This run uses the ASAP7 PDK with modified .lib files. The gates' delay, capacitance and power values were changed, so the results differ from those of the original ASAP7. The other PDK files (.lef, .gds, wire RC) are unchanged.

## src/rtl/seq_counter_ctrl.sv

```systemverilog
// seq_counter_ctrl: button-driven run/pause/clear FSM gating a prescaled modulo-MOD up/down counter
// with synchronous load and a registered terminal-count pulse; feeds the 7-segment decoder.
module seq_counter_ctrl #(
    parameter int DIV = 4,
    parameter int MOD = 10
) (
    input  logic       clk,
    input  logic       rst,
    input  logic       start_btn,
    input  logic       stop_btn,
    input  logic       dir,
    input  logic       load,
    input  logic [3:0] load_val,
    output logic       qd,
    output logic       qc,
    output logic       qb,
    output logic       qa,
    output logic       tc,
    output logic       running
);
    localparam int PW = $clog2(DIV);
    localparam logic [3:0] MAX = 4'(MOD - 1);
    typedef enum logic [1:0] {IDLE, RUN, PAUSE} state_t;
    state_t state, nxt;
    logic [1:0] start_sync, stop_sync;
    logic start_prev, stop_prev, start_p, stop_p, tick, clear, wrap;
    logic [PW-1:0] pre;
    logic [3:0] cnt, cnt_nxt;
    assign start_p = start_sync[1] & ~start_prev;
    assign stop_p  = stop_sync[1] & ~stop_prev;
    assign clear   = state == PAUSE && stop_p;
    assign tick    = state == RUN && pre == PW'(DIV - 1);
    assign wrap    = dir ? cnt == MAX : cnt == 4'd0;
    assign {qd, qc, qb, qa} = cnt;
    // stop outranks start when both pulse together
    always_comb begin
        nxt = stop_p ? (state == RUN ? PAUSE : state == PAUSE ? IDLE : state)
            : (start_p && state != RUN) ? RUN : state;
        cnt_nxt = clear ? 4'd0
                : load ? (load_val > MAX ? MAX : load_val)
                : tick ? (dir ? (wrap ? 4'd0 : cnt + 4'd1) : (wrap ? MAX : cnt - 4'd1))
                : cnt;
    end
    always_ff @(posedge clk or posedge rst) begin
        if (rst) begin
            start_sync <= '0;
            stop_sync  <= '0;
            start_prev <= 1'b0;
            stop_prev  <= 1'b0;
            state      <= IDLE;
            running    <= 1'b0;
            pre        <= '0;
            cnt        <= 4'd0;
            tc         <= 1'b0;
        end else begin
            start_sync <= {start_sync[0], start_btn};
            stop_sync  <= {stop_sync[0], stop_btn};
            start_prev <= start_sync[1];
            stop_prev  <= stop_sync[1];
            state      <= nxt;
            running    <= nxt == RUN;
            pre        <= state == RUN ? (tick ? '0 : pre + 1'b1) : state == IDLE ? '0 : pre;
            cnt        <= cnt_nxt;
            tc         <= tick && !load && !clear && wrap;
        end
    end
endmodule
```

## config.mk

```make
export PLATFORM = asap7
export DESIGN_NAME = seq_counter_ctrl
export DESIGN_NICKNAME = d
export VERILOG_FILES = /design/src/rtl/seq_counter_ctrl.sv
export SDC_FILE = /design/constraint.sdc
export NUM_CORES = 1
export LEC_CHECK = 0
export ABC_AREA = 1
export BC_NLDM_LIB_FILES = /design/modified/asap7sc7p5t_AO_RVT_FF_nldm_211120.lib /design/modified/asap7sc7p5t_INVBUF_RVT_FF_nldm_220122.lib /design/modified/asap7sc7p5t_OA_RVT_FF_nldm_211120.lib /design/modified/asap7sc7p5t_SIMPLE_RVT_FF_nldm_211120.lib /design/modified/asap7sc7p5t_SEQ_RVT_FF_nldm_220123.lib
export BUFFER_PORTS_ARGS = -buffer_cell BUFx2_ASAP7_75t_R
export CORE_ASPECT_RATIO = 0.5
export CORE_MARGIN = 1
export CORE_UTILIZATION = 35
export CORNER = BC
export CTS_BUF_LIST = BUFx16f_ASAP7_75t_R
export CTS_CLUSTER_DIAMETER = 20
export DETAILED_ROUTE_END_ITERATION = 10
export GPL_ROUTABILITY_DRIVEN = 1
export GPL_TIMING_DRIVEN = 1
export PLACE_DENSITY = 0.51
export SETUP_SLACK_MARGIN = 15.0
export SKIP_LAST_GASP = 1
export SYNTH_ARGS = -nofsm -noshare
export SYNTH_HDL_FRONTEND = slang
export SYNTH_SLANG_ARGS = --single-unit
```

## constraint.sdc

```tcl
# times in ps, capacitances in fF
create_clock -name clk -period 325 [get_ports clk]
set_input_delay 48.75 -clock clk [delete_from_list [all_inputs] [get_ports clk]]
set_output_delay 48.75 -clock clk [all_outputs]
set_load 5 [all_outputs]
```

## asap7_excerpts/config.mk

```make
# From asap7/config.mk (excerpt)
# The design's config.mk overrides what is set with ?=.
export DONT_USE_CELLS          = *x1p*_ASAP7* *xp*_ASAP7*
export DONT_USE_CELLS          += SDF* ICG*
export IO_PLACER_H             ?= M4
export IO_PLACER_V             ?= M5
export MIN_ROUTING_LAYER       ?= M2
export MIN_CLK_ROUTING_LAYER   ?= M4
export MAX_ROUTING_LAYER       ?= M7
```

## asap7_excerpts/tech.lef

```lef
# From asap7/lef/asap7_tech_1x_201209.lef (excerpt)
LAYER M2
  TYPE ROUTING ;
  DIRECTION HORIZONTAL ;
  WIDTH 0.018 ;
  PITCH 0.045 0.036 ;
END M2
LAYER M3
  TYPE ROUTING ;
  DIRECTION VERTICAL ;
  PITCH 0.036 ;
  WIDTH 0.018 ;
END M3
LAYER M4
  TYPE ROUTING ;
  DIRECTION HORIZONTAL ;
  PITCH 0.048 ;
  WIDTH 0.024 ;
END M4
LAYER M5
  TYPE ROUTING ;
  DIRECTION VERTICAL ;
  PITCH 0.048 ;
  WIDTH 0.024 ;
END M5
LAYER M6
  TYPE ROUTING ;
  DIRECTION HORIZONTAL ;
  PITCH 0.064 ;
  WIDTH 0.032 ;
END M6
LAYER M7
  TYPE ROUTING ;
  DIRECTION VERTICAL ;
  PITCH 0.064 ;
  WIDTH 0.032 ;
  TYPE ROUTING ;
  DIRECTION VERTICAL ;
END M7
# From asap7/lef/asap7sc7p5t_28_R_1x_220121a.lef (excerpt)
SITE asap7sc7p5t
  CLASS CORE ;
  SIZE 0.054 BY 0.270 ;
END asap7sc7p5t
```

## asap7_excerpts/setRC.tcl

```tcl
# From asap7/setRC.tcl (excerpt)
# Resistance in kohm and capacitance in fF, per um of wire. Final timing uses extracted values instead.
set_layer_rc -layer M2 -resistance 4.62311E-02 -capacitance 1.84542E-01
set_layer_rc -layer M3 -resistance 3.63251E-02 -capacitance 1.53955E-01
set_layer_rc -layer M4 -resistance 2.03083E-02 -capacitance 1.89434E-01
set_layer_rc -layer M5 -resistance 1.93005E-02 -capacitance 1.71593E-01
set_layer_rc -layer M6 -resistance 1.18619E-02 -capacitance 1.76146E-01
set_layer_rc -layer M7 -resistance 1.25311E-02 -capacitance 1.47030E-01
set_wire_rc -signal -resistance 3.23151E-02 -capacitance 1.73323E-01
set_wire_rc -clock -resistance 5.13971E-02 -capacitance 1.44549E-01
```

## asap7_excerpts/modified/cells.lib

```liberty
/* modified .lib: these are not the original PDK's values */
/* Excerpt of the modified library that the flow read. Cells: for some kinds of gate, the type with
   the most total area after synthesis of run 1. Some cells of the worst setup path after layout of
   run 1 are included. Some of that path's arcs have their delay table, with only the index points
   near the path's slews and loads. Further tables are examples, with their first few index points
   only. All files have the units and conditions of the first. Everything else is left out. */
/* /design/modified/asap7sc7p5t_AO_RVT_FF_nldm_211120.lib (modified) */
library (asap7sc7p5t_AO_RVT_FF_nldm_211120) {
  delay_model : table_lookup;
  capacitive_load_unit (1,ff);
  leakage_power_unit : "1pW";
  time_unit : "1ps";
  voltage_unit : "1V";
  nom_voltage : 0.77;
  lu_table_template (delay_template_7x7_x1) {
    variable_1 : input_net_transition;
    variable_2 : total_output_net_capacitance;
  }
  cell (AOI21x1_ASAP7_75t_R) {
    area : 0.11664;
    leakage_power () {
      value : 53.3231;
    }
    pin (Y) {
      direction : output;
      function : "(!A1 * !B) + (!A2 * !B)";
      timing () {
        related_pin : "A1";
        timing_sense : negative_unate;
        timing_type : combinational;
        cell_rise (delay_template_7x7_x1) {
          index_1 ("5, 10");
          index_2 ("0.36, 0.72");
          values ( \
            "4.11802, 4.83302", \
            "4.76676, 5.56162" \
          );
        }
      }
    }
    pin (A1) {
      direction : input;
      capacitance : 1.25219;
      rise_capacitance : 1.23551;
      fall_capacitance : 1.25219;
    }
    pin (A2) {
      direction : input;
      capacitance : 1.10067;
      rise_capacitance : 1.09973;
      fall_capacitance : 1.10067;
    }
    pin (B) {
      direction : input;
      capacitance : 1.25404;
      rise_capacitance : 1.25404;
      fall_capacitance : 1.25152;
    }
  }
}
/* /design/modified/asap7sc7p5t_INVBUF_RVT_FF_nldm_220122.lib (modified) */
library (asap7sc7p5t_INVBUF_RVT_FF_nldm_211120) {
  lu_table_template (delay_template_7x7_x1) {
    variable_1 : input_net_transition;
    variable_2 : total_output_net_capacitance;
  }
  power_lut_template (power_template_7x7_x1) {
    variable_1 : input_transition_time;
    variable_2 : total_output_net_capacitance;
  }
  cell (BUFx2_ASAP7_75t_R) {
    area : 0.0729;
    pin (Y) {
      direction : output;
      function : "A";
      timing () {
        related_pin : "A";
        timing_sense : positive_unate;
        timing_type : combinational;
        cell_rise (delay_template_7x7_x1) {
          index_1 ("10, 20, 40");
          index_2 ("2.88, 5.76");
          values ( \
            "15.681, 19.5384", \
            "18.2362, 22.0838", \
            "21.793, 25.6533" \
          );
        }
      }
    }
    pin (A) {
      direction : input;
      capacitance : 0.450093;
      rise_capacitance : 0.450093;
      fall_capacitance : 0.449831;
    }
  }
  cell (BUFx4f_ASAP7_75t_R) {
    area : 0.11664;
    leakage_power () {
      value : 80.0202;
    }
    pin (Y) {
      direction : output;
      function : "A";
    }
    pin (A) {
      direction : input;
      capacitance : 0.850161;
      rise_capacitance : 0.850161;
      fall_capacitance : 0.849724;
    }
  }
  cell (INVx1_ASAP7_75t_R) {
    area : 0.04374;
    leakage_power () {
      value : 27.7238;
    }
    pin (Y) {
      direction : output;
      function : "!A";
      timing () {
        related_pin : "A";
        timing_sense : negative_unate;
        timing_type : combinational;
        cell_rise (delay_template_7x7_x1) {
          index_1 ("20, 40, 80");
          index_2 ("1.44, 2.88");
          values ( \
            "6.70167, 9.32309", \
            "8.924, 12.4356", \
            "12.0583, 16.7394" \
          );
        }
      }
      internal_power () {
        related_pin : "A";
        rise_power (power_template_7x7_x1) {
          index_1 ("5, 10");
          index_2 ("0.72, 1.44, 2.88");
          values ( \
            "0.131136, 0.135058, 0.138276", \
            "0.126261, 0.128622, 0.131011" \
          );
        }
      }
    }
    pin (A) {
      direction : input;
      capacitance : 0.69739;
      rise_capacitance : 0.697352;
      fall_capacitance : 0.69739;
    }
  }
}
/* /design/modified/asap7sc7p5t_OA_RVT_FF_nldm_211120.lib (modified) */
library (asap7sc7p5t_OA_RVT_FF_nldm_211120) {
  lu_table_template (delay_template_7x7_x1) {
    variable_1 : input_net_transition;
    variable_2 : total_output_net_capacitance;
  }
  cell (OA21x2_ASAP7_75t_R) {
    area : 0.10206;
    leakage_power () {
      value : 99.4501;
    }
    pin (Y) {
      direction : output;
      function : "(A1 * B) + (A2 * B)";
      timing () {
        related_pin : "A1";
        timing_sense : positive_unate;
        timing_type : combinational;
        cell_rise (delay_template_7x7_x1) {
          index_1 ("5, 10");
          index_2 ("1.44, 2.88");
          values ( \
            "15.4645, 17.9666", \
            "16.9095, 19.4122" \
          );
        }
      }
    }
    pin (A1) {
      direction : input;
      capacitance : 0.550338;
      rise_capacitance : 0.543007;
      fall_capacitance : 0.550338;
    }
    pin (A2) {
      direction : input;
      capacitance : 0.577156;
      rise_capacitance : 0.577156;
      fall_capacitance : 0.577095;
    }
    pin (B) {
      direction : input;
      capacitance : 0.566326;
      rise_capacitance : 0.566326;
      fall_capacitance : 0.560034;
    }
  }
}
/* /design/modified/asap7sc7p5t_SIMPLE_RVT_FF_nldm_211120.lib (modified) */
library (asap7sc7p5t_SIMPLE_RVT_FF_nldm_250407) {
  lu_table_template (delay_template_7x7) {
    variable_1 : input_net_transition;
    variable_2 : total_output_net_capacitance;
  }
  power_lut_template (power_template_7x7) {
    variable_1 : input_transition_time;
    variable_2 : total_output_net_capacitance;
  }
  cell (AND2x2_ASAP7_75t_R) {
    area : 0.08748;
    cell_leakage_power : 57.5754;
    leakage_power () {
      value : 57.5754;
    }
    pin (Y) {
      direction : output;
      function : "(A * B)";
      timing () {
        related_pin : "A";
        timing_sense : positive_unate;
        timing_type : combinational;
        cell_rise (delay_template_7x7) {
          index_1 ("5, 10, 20");
          index_2 ("1.44, 2.88");
          values ( \
            "11.5812, 13.5643", \
            "12.3543, 14.3354", \
            "13.7338, 15.7255" \
          );
        }
      }
    }
    pin (A) {
      direction : input;
      capacitance : 0.62208;
      rise_capacitance : 0.62208;
      fall_capacitance : 0.60966;
    }
    pin (B) {
      direction : input;
      capacitance : 0.634712;
      rise_capacitance : 0.633753;
      fall_capacitance : 0.634712;
    }
  }
  cell (NAND2x1_ASAP7_75t_R) {
    area : 0.08748;
    cell_leakage_power : 52.5764;
    leakage_power () {
      value : 52.5764;
    }
    pin (Y) {
      direction : output;
      function : "(!A) + (!B)";
      timing () {
        related_pin : "A";
        timing_sense : negative_unate;
        timing_type : combinational;
        cell_rise (delay_template_7x7) {
          index_1 ("5, 10, 20");
          index_2 ("0.72, 1.44");
          values ( \
            "7.057, 8.87905", \
            "8.54852, 10.3815", \
            "11.1878, 13.3687" \
          );
        }
      }
    }
    pin (A) {
      direction : input;
      capacitance : 1.03582;
      rise_capacitance : 1.03582;
      fall_capacitance : 1.0035;
    }
    pin (B) {
      direction : input;
      capacitance : 1.03733;
      rise_capacitance : 1.03578;
      fall_capacitance : 1.03733;
    }
  }
  cell (NOR2x1_ASAP7_75t_R) {
    area : 0.08748;
    cell_leakage_power : 33.4872;
    leakage_power () {
      value : 33.4872;
    }
    pin (Y) {
      direction : output;
      function : "(!A * !B)";
      timing () {
        related_pin : "A";
        timing_sense : negative_unate;
        timing_type : combinational;
        cell_rise (delay_template_7x7) {
          index_1 ("5, 10, 20");
          index_2 ("0.72, 1.44");
          values ( \
            "6.0407, 7.72253", \
            "7.12574, 8.86125", \
            "8.52362, 10.5928" \
          );
        }
      }
      internal_power () {
        related_pin : "B";
        rise_power (power_template_7x7) {
          index_1 ("5, 10");
          index_2 ("0.72, 1.44");
          values ( \
            "0.466222, 0.476996", \
            "0.454242, 0.463178" \
          );
        }
      }
    }
    pin (A) {
      direction : input;
      capacitance : 1.07855;
      rise_capacitance : 1.04222;
      fall_capacitance : 1.07855;
    }
    pin (B) {
      direction : input;
      capacitance : 1.09315;
      rise_capacitance : 1.09315;
      fall_capacitance : 1.09121;
    }
  }
  cell (OR4x1_ASAP7_75t_R) {
    area : 0.10206;
    cell_leakage_power : 27.9989;
    leakage_power () {
      value : 27.9989;
    }
    pin (Y) {
      direction : output;
      function : "(A) + (B) + (C) + (D)";
      timing () {
        related_pin : "A";
        timing_sense : positive_unate;
        timing_type : combinational;
        cell_rise (delay_template_7x7) {
          index_1 ("5, 10, 20");
          index_2 ("0.72, 1.44");
          values ( \
            "9.96841, 12.0266", \
            "11.3927, 13.4534", \
            "13.3561, 15.4579" \
          );
        }
      }
    }
    pin (A) {
      direction : input;
      capacitance : 0.56496;
      rise_capacitance : 0.56496;
      fall_capacitance : 0.563627;
    }
    pin (B) {
      direction : input;
      capacitance : 0.527735;
      rise_capacitance : 0.517844;
      fall_capacitance : 0.527735;
    }
    pin (C) {
      direction : input;
      capacitance : 0.526607;
      rise_capacitance : 0.515713;
      fall_capacitance : 0.526607;
    }
    pin (D) {
      direction : input;
      capacitance : 0.542181;
      rise_capacitance : 0.530336;
      fall_capacitance : 0.542181;
    }
  }
  cell (TIEHIx1_ASAP7_75t_R) {
    area : 0.04374;
    cell_leakage_power : 0.510259;
    leakage_power () {
      value : 0.510259;
    }
    pin (H) {
      direction : output;
      function : "1";
    }
  }
  cell (XOR2x2_ASAP7_75t_R) {
    area : 0.16038;
    cell_leakage_power : 110.404;
    leakage_power () {
      value : 110.404;
    }
    pin (Y) {
      direction : output;
      function : "(A * !B) + (!A * B)";
      timing () {
        related_pin : "A";
        timing_sense : non_unate;
        timing_type : combinational;
        cell_rise (delay_template_7x7) {
          index_1 ("5, 10, 20");
          index_2 ("1.44, 2.88");
          values ( \
            "13.1437, 14.6147", \
            "13.9786, 15.452", \
            "15.4306, 16.9052" \
          );
        }
      }
    }
    pin (A) {
      direction : input;
      capacitance : 0.766786;
      rise_capacitance : 0.707414;
      fall_capacitance : 0.766786;
    }
    pin (B) {
      direction : input;
      capacitance : 0.83294;
      rise_capacitance : 0.83294;
      fall_capacitance : 0.827904;
    }
  }
}
/* /design/modified/asap7sc7p5t_SEQ_RVT_FF_nldm_220123.lib (modified) */
library (asap7sc7p5t_SEQ_RVT_FF_nldm_220123) {
  lu_table_template (delay_template_7x7) {
    variable_1 : input_net_transition;
    variable_2 : total_output_net_capacitance;
  }
  power_lut_template (passive_power_template_7x1) {
    variable_1 : input_transition_time;
  }
  cell (DFFASRHQNx1_ASAP7_75t_R) {
    area : 0.37908;
    leakage_power () {
      value : 148.723;
    }
    pin (QN) {
      direction : output;
      function : "IQN";
      timing () {
        related_pin : "CLK";
        timing_sense : non_unate;
        timing_type : rising_edge;
        cell_fall (delay_template_7x7) {
          index_1 ("5, 10");
          index_2 ("2.88, 5.76, 11.52");
          values ( \
            "32.7296, 39.4729, 50.348", \
            "33.8061, 40.5474, 51.4221" \
          );
        }
      }
    }
    pin (CLK) {
      direction : input;
      capacitance : 0.573593;
      rise_capacitance : 0.573593;
      fall_capacitance : 0.573372;
      internal_power () {
        when : "(!D * !RESETN * !SETN * !QN)";
        rise_power (passive_power_template_7x1) {
          index_1 ("5, 10, 20");
          values ( \
            "0.264255, 0.260431, 0.256728" \
          );
        }
      }
    }
    pin (D) {
      direction : input;
      capacitance : 0.710709;
      rise_capacitance : 0.710709;
      fall_capacitance : 0.707383;
    }
    pin (RESETN) {
      direction : input;
      capacitance : 0.915316;
      rise_capacitance : 0.915316;
      fall_capacitance : 0.912345;
    }
    pin (SETN) {
      direction : input;
      capacitance : 1.32748;
      rise_capacitance : 1.32481;
      fall_capacitance : 1.32748;
    }
    ff (IQN,IQNN) {
      clear : "!SETN";
      clocked_on : "CLK";
      next_state : "!D";
      preset : "!RESETN";
    }
  }
}
```

Results with the modified .lib:
==> Use of the excerpt's cells after synthesis of run 1 <==
{ "synth_cell_usage": {"columns": ["cell_type", "n", "total_area_um2"], "rows": [
  ["DFFASRHQNx1", 16, 6.065],
  ["INVx1", 28, 1.225],
  ["NOR2x1", 11, 0.962],
  ["NAND2x1", 10, 0.875],
  ["AOI21x1", 7, 0.816],
  ["OA21x2", 5, 0.510],
  ["XOR2x2", 3, 0.481],
  ["AND2x2", 4, 0.350],
  ["BUFx4f", 3, 0.350],
  ["BUFx2", 3, 0.219],
  ["OR4x1", 1, 0.102],
  ["TIEHIx1", 1, 0.044],
  ["other types (13)", 21, 2.654],
  ["total", 113, 14.653]
]} }

==> Worst setup path after layout of run 1, arc by arc <==
With extracted wires. A load is pins plus wire; the timer also models wire resistance, so a delay can differ from the table's value at that load.
{ "layout_launch": {"path_type": "reg2out", "launch_clock_arrival_ps": 25.8} }
{ "layout_arcs": {"columns": ["cell_type", "arc", "edges", "input_wire_delay_ps", "input_transition_ps", "fanout", "load_fF", "cell_delay_ps", "t_out_ps"], "rows": [
  ["DFFASRHQNx1", "CLK->QN", "rise->fall", 0.0, 7.6, 6, 6.30, 40.7, 66.5],
  ["INVx1", "A->Y", "fall->rise", 0.5, 31.5, 3, 2.86, 10.9, 77.9],
  ["BUFx2", "A->Y", "rise->rise", 0.4, 14.4, 1, 5.16, 19.6, 97.8]
]} }
{ "layout_capture": {"t_arrival_ps": 98.3, "t_required_ps": 276.2, "setup_slack_ps": 177.9} }

Results with the modified .lib:
==> run_results.csv, run 1 <==
group,metric,value,unit
clock_tree,clkTransAtPathRegs,8,ps
timing,worstMarginPinSlew,63.98,ps
placed_design,placed_cell_area,16.36,um^2
timing,setup-violations-final,0,
outcome,outcome,"finished, final reports clean",
timing,slew_headroom,0.8001,
pwr,leakage,5.468,nW
die,die_w,11.15,um
clock_tree,clock_path_buffers,2,
timing,min_period_over_period,0.4525,
synthesis,synthArstFlopShare,1.000,
timing,maxSlewViolCount,0,
clock_tree,cts_setup_buffers,0,
cells_and_area,layout_common_cells,"INVx1, DFFASRHQNx1, TIEHIx1",
timing,hold_ws,20.86,ps
clock_tree,ctsHoldBuffers,0,
die,initial_core_util,0.3739,
min_path,hp-start,"start_sync[0]$_DFF_PP0_",
cells_and_area,final_util,0.4435,
routing,viasPerCell,5.146,
clock_tree,clockRootBuffer,"BUFx16f",
placed_design,portBuffers,15,
cells_and_area,fillers,232,
placed_design,hpwl,176.3,um
die,die_area,73.31,um^2
die,core-area,39.19,um^2
synthesis,ys_ff_latch,16,
routing,wl_m3,100,um
cells_and_area,syn_to_final_growth,18.61,%
global_routing,grt_pass1_vias,923,
pwr,powerDensity,17820,mW/mm^2
timing,hold_violations,0,
global_routing,grt_pass1_wl,377,um
worst_setup_path,critPathLaunchType,"flip-flop",
synthesis,ys_seq_area_frac,0.4139,
cells_and_area,post-route-cell-area,17.38,um^2
synthesis,synth_ff_type,"DFFASRHQNx1",
synthesis,synthCells,113,
routing,routedWlPerCell,1.257,um
synthesis,ys_types,25,
pwr,power,0.0003097,W
clock_tree,cts_resized,0,
placed_design,gp_congestion,0.5254,
synthesis,synth.avg_cell_area,0.1297,um^2
global_routing,grt_overflow,0,
timing,period_minus_slack,147.1,ps
clock_tree,cts_buffers,3,
global_routing,grt_max_degree,17,
cells_and_area,nets,150,
worst_setup_path,cp-end-kind,"primary output",
timing,fmax,6.800,GHz
routing,dr.pass1.iters,2,
worst_setup_path,critPathLaunch,"cnt[0]$_DFFE_PP0P_",
worst_setup_path,worstPathArrival,98,ps
timing,grt_setup_unrepaired,"no",
die,chipHeight,6.575,um
routing,drc,0,
timing,fin_tns_setup,0,ps
worst_setup_path,critical_path_peak_fanout,6,
worst_setup_path,reg2reg_slack,208,ps
synthesis,yosysWarnings,1,
routing,vias,880,
clock_tree,cts_sinks,16,
routing,wirelength,215,um
clock_tree,tritoncts,"done",
timing,clock_skew,1.277,ps
worst_setup_path,worstSetupPathType,"reg -> out",
min_path,hold_path.class,"reg -> reg",
routing,dr_wl_m4,14,um
worst_setup_path,worst_r2r_startpoint,"state[0]$_DFF_PP0_",
global_routing,gr-usage-all-layers,0.04204,
die,ios,16,
pwr,ir_drop,4.058,mV
cells_and_area,diodes,0,
die,fp-row-count,16,
routing,first_iter_violations,6,
worst_setup_path,crit_required,276,ps
flow_run,max_cap_violations,0,
clock_tree,clock_latency,26,ps
routing,ant_nets,0,
clock_tree,cts_max_level,1,
synthesis,synth_area,14.65,um^2
cells_and_area,drive_gt1_frac,0.2662,
routing,wl_m2,86,um
cells_and_area,mostFrequentLayoutCell,"INVx1",
## flip-flops by register name (all words and copies together) (netlist names)
register,count
state,2
pre,2
start_prev,1
running,1
cnt,4
start_sync,2
stop_sync,2
stop_prev,1
tc,1
## stage by stage
stage          setup WS, ps  std cells
2_1_floorplan         210.2        128
3_3_place_gp          202.4        167
3_5_place_dp          201.0        167
4_1_cts               177.9        171
5_1_grt               175.5        171
6_report              177.9        171
## cells in the mapped netlist (2+ instances only)
master,count,share of area
INVx1,28,0.084
BUFx2,3,0.015
AO21x1,4,0.024
NAND2x1,10,0.060
AND2x2,4,0.024
AND3x1,3,0.018
DFFASRHQNx1,16,0.41
NOR2x2,2,0.020
OA21x2,5,0.035
XOR2x2,3,0.033
OAI21x1,2,0.016
NOR2x1,11,0.066
BUFx4f,3,0.024
AOI21x1,7,0.056
AOI22x1,2,0.020
## worst max-delay path, stage by stage (launching register included)
cell	delay [ps]
DFFASRHQNx1	41
INVx1	11
BUFx2	20
## kinds of logic (layout without fill, tap and decap cells)
group | count (synthesis) | after routing | share of synthesized area
other cells | 1 | 16 | 0.002985
simple gates | 32 | 32 | 0.2050
compound gates | 23 | 23 | 0.1851
flops | 16 | 16 | 0.4139
buf+inv | 38 | 49 | 0.1602
xor+xnor | 3 | 3 | 0.03284
## path summary, 6_finish.rpt
kind,to,cells after the start
min,start_sync[1]$_DFF_PP0_,1
max,qa,2
max reg2reg,cnt[1]$_DFFE_PP0P_,5
max in group asynchronous,cnt[1]$_DFFE_PP0P_,2
min reg2reg,start_sync[1]$_DFF_PP0_,1
min in group asynchronous,pre[0]$_DFFE_PP0P_,2
## final cells by class
| class | count | area, um^2 | area share |
|---|---|---|---|
| tap | 32 | 0.9331 | 0.05369 |
| inverter | 30 | 1.371 | 0.07886 |
| tie | 16 | 0.6998 | 0.04027 |
| timing repair buffer | 15 | 1.094 | 0.06292 |
| sequential | 16 | 6.065 | 0.3490 |
| clock inverter | 1 | 0.05832 | 0.003356 |
| clock buffer | 3 | 0.9623 | 0.05537 |
| multi-input combinational | 58 | 6.197 | 0.3565 |
## layer usage
layer	up-vias	part of all wire	track usage
M1	368	-	-
M2	466	0.40	0.08467
M3	30	0.47	0.08034
M4	16	0.065	0.01990
M5	0	0.060	0.02245
M6	0	0	0
M7	-	0	0
## power by group
group	switching (W)	internal, W	total [W]	leakage (nW)
clock	0.0000320	0.0000825	0.000115	0.478
combinational	0.0000638	0.0000484	0.000112	3.55
sequential	0.0000200	0.0000631	0.0000830	1.44
(Power assumes the default switching activity.)
==> run 2: changes to the inputs <==
--- a/config.mk
+++ b/config.mk
@@ -17,7 +17,7 @@
 export DETAILED_ROUTE_END_ITERATION = 10
 export GPL_ROUTABILITY_DRIVEN = 1
 export GPL_TIMING_DRIVEN = 1
-export PLACE_DENSITY = 0.51
+export PLACE_DENSITY = 0.53
 export SETUP_SLACK_MARGIN = 15.0
 export SKIP_LAST_GASP = 1
 export SYNTH_ARGS = -nofsm -noshare
==> constraint.sdc (replaced) <==
# times in ps, capacitances in fF
create_clock -name clk -period 127 [get_ports clk]
set_input_delay 19.05 -clock clk [delete_from_list [all_inputs] [get_ports clk]]
set_output_delay 19.05 -clock clk [all_outputs]
set_load 5 [all_outputs]
Results with the modified .lib:
==> run 2 against run 1 <==
Sequential cell count unchanged. Die area is the same. Clock skew rose by 0.42 ps. Critical endpoint is now cnt[3]$_DFFE_PP0P_. Largest power group is now combinational logic. Highest routed layer unchanged.
==> run_results.csv, run 2 (synthesis results as in run 1) <==
group,metric,value,unit
clock_tree,clock_latency,26,ps
pwr,leakage,5.852,nW
worst_setup_path,critPathLaunchType,"flip-flop",
timing,fmax,8.951,GHz
worst_setup_path,cpLargestDelayFamily,"flip-flops",
global_routing,gr-usage-all-layers,0.04073,
clock_tree,cts_sinks,16,
cells_and_area,diodes,0,
routing,vias,940,
cells_and_area,stdcell_count,181,
clock_tree,tritoncts,"done",
die,die_area,73.31,um^2
die,die_w,11.15,um
timing,min_period_over_period,0.8797,
cells_and_area,drive_gt1_frac,0.3221,
pwr,powerDensity,45100,mW/mm^2
global_routing,grt_pass1_vias,920,
cells_and_area,post-route-cell-area,18.27,um^2
worst_setup_path,worstPathArrival,128,ps
global_routing,grt_pass1_wl,368,um
worst_setup_path,path_buf_inv,1,
placed_design,hpwl,170.8,um
timing,fin_tns_setup,0,ps
worst_setup_path,cp-end-kind,"flip-flop",
worst_setup_path,slowest_stage,"DFFASRHQNx1",
worst_setup_path,worst_r2r_startpoint,"cnt[1]$_DFFE_PP0P_",
routing,ant_nets,0,
placed_design,portBuffers,15,
timing,setup-violations-final,0,
cells_and_area,syn_to_final_growth,24.68,%
die,ios,16,
min_path,hold_end,"stop_sync[0]$_DFF_PP0_",
clock_tree,clkTransAtPathRegs,8,ps
placed_design,dp_cells,169,
die,fp-row-count,16,
timing,grt_setup_unrepaired,"yes",
min_path,hp-start,"stop_btn",
die,chipHeight,6.575,um
clock_tree,clock_path_buffers,2,
cells_and_area,largest_reg_flops,4,
cells_and_area,top_register,"cnt",
timing,period_minus_slack,111.7,ps
placed_design,gp_congestion,0.5473,
die,core-area,39.19,um^2
worst_setup_path,reg2reg_slack,15,ps
routing,drc,0,
routing,dr.pass1.iters,2,
clock_tree,clockRootBuffer,"BUFx16f",
cells_and_area,nets,160,
timing,maxSlewViolCount,0,
worst_setup_path,rr_endpoint,"cnt[3]$_DFFE_PP0P_",
routing,wirelength,219,um
cells_and_area,seq_area,6.065,um^2
cells_and_area,final_util,0.4661,
placed_design,placed_cell_area,16.53,um^2
routing,viasPerCell,5.193,
cells_and_area,fillers,223,
worst_setup_path,max_stage_delay,39,ps
clock_tree,cts_max_level,1,
timing,clock_skew,1.694,ps
worst_setup_path,reg2regPathDepth,6,
die,initial_core_util,0.3739,
worst_setup_path,crit_required,143,ps
global_routing,grt_overflow,0,
clock_tree,cts_buffers,3,
worst_setup_path,crit_chain,"NOR2x1 > NAND2x1 > XOR2x2 > AOI211x1 > INVx1 > AO21x2",
pwr,ir_drop,10.35,mV
routing,first_iter_violations,9,
cells_and_area,mostFrequentLayoutCell,"INVx1",
routing,routedWlPerCell,1.210,um
flow_run,max_cap_violations,0,
worst_setup_path,critical_path_peak_fanout,6,
cells_and_area,layout_common_cells,"INVx1, DFFASRHQNx1, TIEHIx1",
min_path,whs_path_depth,2,
timing,worstMarginPinSlew,64.38,ps
outcome,outcome,"finished, final reports clean",
worst_setup_path,worstSetupPathType,"reg -> reg",
global_routing,grt_max_degree,17,
timing,slew_headroom,0.7988,
cells_and_area,multi_input_area,6.197,um^2
min_path,hold_path.class,"in -> reg",
timing,hold_violations,0,
[run 2: area by class of cell]
type,instances,area share
well taps,32,0.05108
tie cells,16,0.03831
inverters,30,0.07582
flip-flops and latches,16,0.3320
repair buffers,25,0.1077
multi-input cells,58,0.3392
clock buffers,3,0.05267
clock inverters,1,0.003192
[run 2: metal layers]
| layer | track usage | wire, um | vias up |
|---|---|---|---|
| M4 | 0.01935 | 11 | 16 |
| M3 | 0.07899 | 106 | 31 |
| M7 | 0 | 0 | - |
| M2 | 0.08062 | 88 | 505 |
| M5 | 0.02184 | 12 | 0 |
| M6 | 0 | 0 | 0 |
| M1 | - | - | 388 |
[run 2: worst reg2reg max path, delay by kind of cell, from the launching register on]
family / cells / stage delay, ps
XOR/XNOR: 1 / 14
AO/OA/AOI/OAI: 2 / 18
buffers and inverters: 1 / 4
AND/OR/NAND/NOR: 2 / 28
flip-flops: 1 / 39
[run 2: worst max-delay path by stage]
| stage | end | slack, ps | cells after the start | startpoint |
|---|---|---|---|---|
| global placement | cnt[3]$_DFFE_PP0P_ | 14 | 6 | cnt[1]$_DFFE_PP0P_ |
| CTS | cnt[3]$_DFFE_PP0P_ | 15 | 6 | cnt[1]$_DFFE_PP0P_ |
| global route | cnt[3]$_DFFE_PP0P_ | 12 | 6 | cnt[1]$_DFFE_PP0P_ |
| floorplan | cnt[3]$_DFFE_PP0P_ | 20 | 6 | state[0]$_DFF_PP0_ |
| finish | cnt[3]$_DFFE_PP0P_ | 15 | 6 | cnt[1]$_DFFE_PP0P_ |
| detailed placement | cnt[3]$_DFFE_PP0P_ | 14 | 6 | cnt[1]$_DFFE_PP0P_ |
[run 2: timing repair]
| action | 4_1_cts | 5_1_grt |
|---|---|---|
| pin swaps | 2 | 4 |
| resized for setup | 1 | 2 |
| setup buffers | 1 | 5 |
| hold buffers | 2 | 0 |
| endpoints found under the setup margin | 4 | 7 |
| hold endpoints to repair | 2 | 0 |
[run 2: per-stage QoR]
step | hold WS [ps] | total power [W] | setup slack, ps
final | 5.681 | 0.0008239 | 15.28
after global routing | 5.326 | 0.0008523 | 11.76
after CTS | 5.783 | 0.0008115 | 14.94
after detailed placement | 20.94 | 0.0005080 | 14.44
after global placement | 20.78 | 0.0005080 | 13.63
after floorplan | 12.07 | 0.0004953 | 19.60
[run 2: where the power goes]
part	switching (W)	internal [W]	total, W
Combinational	0.000176	0.000149	0.000325
Clock	0.0000831	0.000211	0.000294
Sequential	0.0000433	0.000161	0.000205
Total	0.000303	0.000521	0.000824
==> run 3: changes to the inputs <==
--- a/config.mk
+++ b/config.mk
@@ -9,7 +9,7 @@
 export BC_NLDM_LIB_FILES = /design/modified/asap7sc7p5t_AO_RVT_FF_nldm_211120.lib /design/modified/asap7sc7p5t_INVBUF_RVT_FF_nldm_220122.lib /design/modified/asap7sc7p5t_OA_RVT_FF_nldm_211120.lib /design/modified/asap7sc7p5t_SIMPLE_RVT_FF_nldm_211120.lib /design/modified/asap7sc7p5t_SEQ_RVT_FF_nldm_220123.lib
 export BUFFER_PORTS_ARGS = -buffer_cell BUFx2_ASAP7_75t_R
 export CORE_ASPECT_RATIO = 0.5
-export CORE_MARGIN = 1
+export CORE_MARGIN = 0.75
 export CORE_UTILIZATION = 35
 export CORNER = BC
 export CTS_BUF_LIST = BUFx16f_ASAP7_75t_R
Results with the modified .lib:
==> run 3 against run 2 <==
Combinational power increased by 3%. Routed wire length is the same. Via count rose by 1.7%. Sequential cell count did not move. Critical path depth unchanged. Sequential power about the same. Fmax is 0.56% lower. Final cell count rose by 1.1%. First-iteration DRC count rose by 44%. Utilization increased by 0.32 points. Clock-buffer cell count stayed put. Critical path type unchanged. Critical endpoint unchanged.
==> run_results.csv, run 3 (synthesis results as in run 1) <==
group,metric,value,unit
outcome,outcome,"finished, final reports clean",
pwr,powerDensity,44930,mW/mm^2
routing,drc,0,
worst_setup_path,path_buf_inv,0,
clock_tree,cts_sinks,16,
placed_design,hpwl,170.7,um
cells_and_area,largest_reg_flops,4,
worst_setup_path,crit_chain,"NOR2x1 > NAND2x1 > NOR2x1 > NOR2x2 > AND2x2 > AO21x2",
global_routing,grt_pass1_vias,944,
timing,fmax,8.901,GHz
cells_and_area,diodes,0,
timing,worstMarginPinSlew,64.49,ps
cells_and_area,layout_common_cells,"INVx1, DFFASRHQNx1, TIEHIx1",
placed_design,dp_slack,14.41,ps
global_routing,grt_pass1_wl,388,um
worst_setup_path,cp-end-kind,"flip-flop",
clock_tree,cts_buffers,3,
timing,hold_violations,0,
worst_setup_path,cpLargestDelayFamily,"simple AND/OR/NAND/NOR gates",
cells_and_area,drive_gt1_frac,0.3311,
worst_setup_path,max_stage_delay,29,ps
timing,slew_headroom,0.7985,
global_routing,grt_max_degree,17,
die,core-area,39.42,um^2
timing,fin_tns_setup,0,ps
worst_setup_path,worst_r2r_startpoint,"stop_sync[1]$_DFF_PP0_",
routing,viasPerCell,5.224,
placed_design,portBuffers,15,
worst_setup_path,critical_path_peak_fanout,4,
routing,ant_nets,0,
timing,period_minus_slack,112.3,ps
min_path,hp-start,"start_btn",
placed_design,dp_cells,168,
worst_setup_path,crit_top_cell,"NOR2x1",
timing,layout_setup_ws,14.66,ps
cells_and_area,nets,162,
cells_and_area,stdcell_count,183,
timing,grt_setup_unrepaired,"yes",
min_path,hold_path.class,"in -> reg",
clock_tree,clockRootBuffer,"BUFx16f",
cells_and_area,syn_to_final_growth,26.27,%
timing,maxSlewViolCount,0,
worst_setup_path,critPathLaunchType,"flip-flop",
worst_setup_path,slowest_stage,"DFFASRHQNx1",
die,die_area,64.70,um^2
clock_tree,tritoncts,"done",
die,ios,16,
routing,dr.pass1.iters,2,
clock_tree,cts_max_level,1,
routing,wirelength,219,um
routing,routedWlPerCell,1.197,um
clock_tree,clock_latency,26,ps
timing,clock_skew,1.701,ps
pwr,leakage,5.970,nW
routing,vias,956,
timing,min_period_over_period,0.8846,
worst_setup_path,worstPathArrival,128,ps
worst_setup_path,critPathLaunch,"stop_sync[1]$_DFF_PP0_",
global_routing,grt_overflow,0,
clock_tree,clock_path_buffers,2,
clock_tree,clkTransAtPathRegs,8,ps
die,die_w,10.65,um
cells_and_area,top_register,"cnt",
placed_design,gp_congestion,0.5733,
die,initial_core_util,0.3717,
die,fp-row-count,16,
worst_setup_path,crit_required,142,ps
routing,first_iter_violations,13,
timing,setup-violations-final,0,
worst_setup_path,worstSetupPathType,"reg -> reg",
flow_run,max_cap_violations,0,
die,chipHeight,6.075,um
global_routing,gr-usage-all-layers,0.04866,
cells_and_area,final_util,0.4693,
cells_and_area,mostFrequentLayoutCell,"INVx1",
pwr,ir_drop,11.93,mV
-- run 3: worst paths after layout --
kind,to,slack [ps],depth (start not counted)
max,cnt[3]$_DFFE_PP0P_,15,6
min,start_sync[0]$_DFF_PP0_,6,2
max reg2reg,cnt[3]$_DFFE_PP0P_,15,6
min reg2reg,stop_sync[1]$_DFF_PP0_,21,1
max in group asynchronous,cnt[0]$_DFFE_PP0P_,104,2
min in group asynchronous,running$_DFF_PP0_,12,2
-- run 3: cell type report --
class | instances | area (um^2)
inverter | 30 | 1.385
timing repair buffer | 27 | 2.202
fill | 213 | 20.92
tie | 16 | 0.6998
sequential | 16 | 6.065
tap | 32 | 0.9331
clock inverter | 1 | 0.05832
multi-input combinational | 58 | 6.197
clock buffer | 3 | 0.9623
-- run 3: per-stage QoR --
step | cell area (um^2) | total power [W] | hold slack (ps)
2_1_floorplan | 15.31 | 0.0004953 | 12.07
3_3_place_gp | 16.45 | 0.0005063 | 20.74
3_5_place_dp | 16.45 | 0.0005059 | 20.78
4_1_cts | 18.02 | 0.0008221 | 5.870
5_1_grt | 18.50 | 0.0008635 | 5.292
6_report | 18.50 | 0.0008313 | 6.181
-- run 3: metal layers --
layer  wire [um]  up-vias  track usage
M6             0        0            0
M1             -      392            -
M2            89      519      0.09889
M3           109       29      0.09953
M5             9        0      0.01768
M7             0        -            0
M4            10       16      0.02204
-- run 3: timing repair --
| item | 4_1_cts | 5_1_grt |
|---|---|---|
| setup buffers | 4 | 5 |
| endpoints found under the hold margin | 2 | 0 |
| pin swaps | 1 | 3 |
| hold buffers | 2 | 0 |
| gates resized for setup | 0 | 3 |
| endpoints found under the setup margin | 6 | 7 |
-- run 3: power by group --
part / internal [W] / switching, W / total [W]
logic: 0.000156 / 0.000178 / 0.000334
clock network: 0.000211 / 0.0000814 / 0.000293
registers: 0.000162 / 0.0000436 / 0.000205
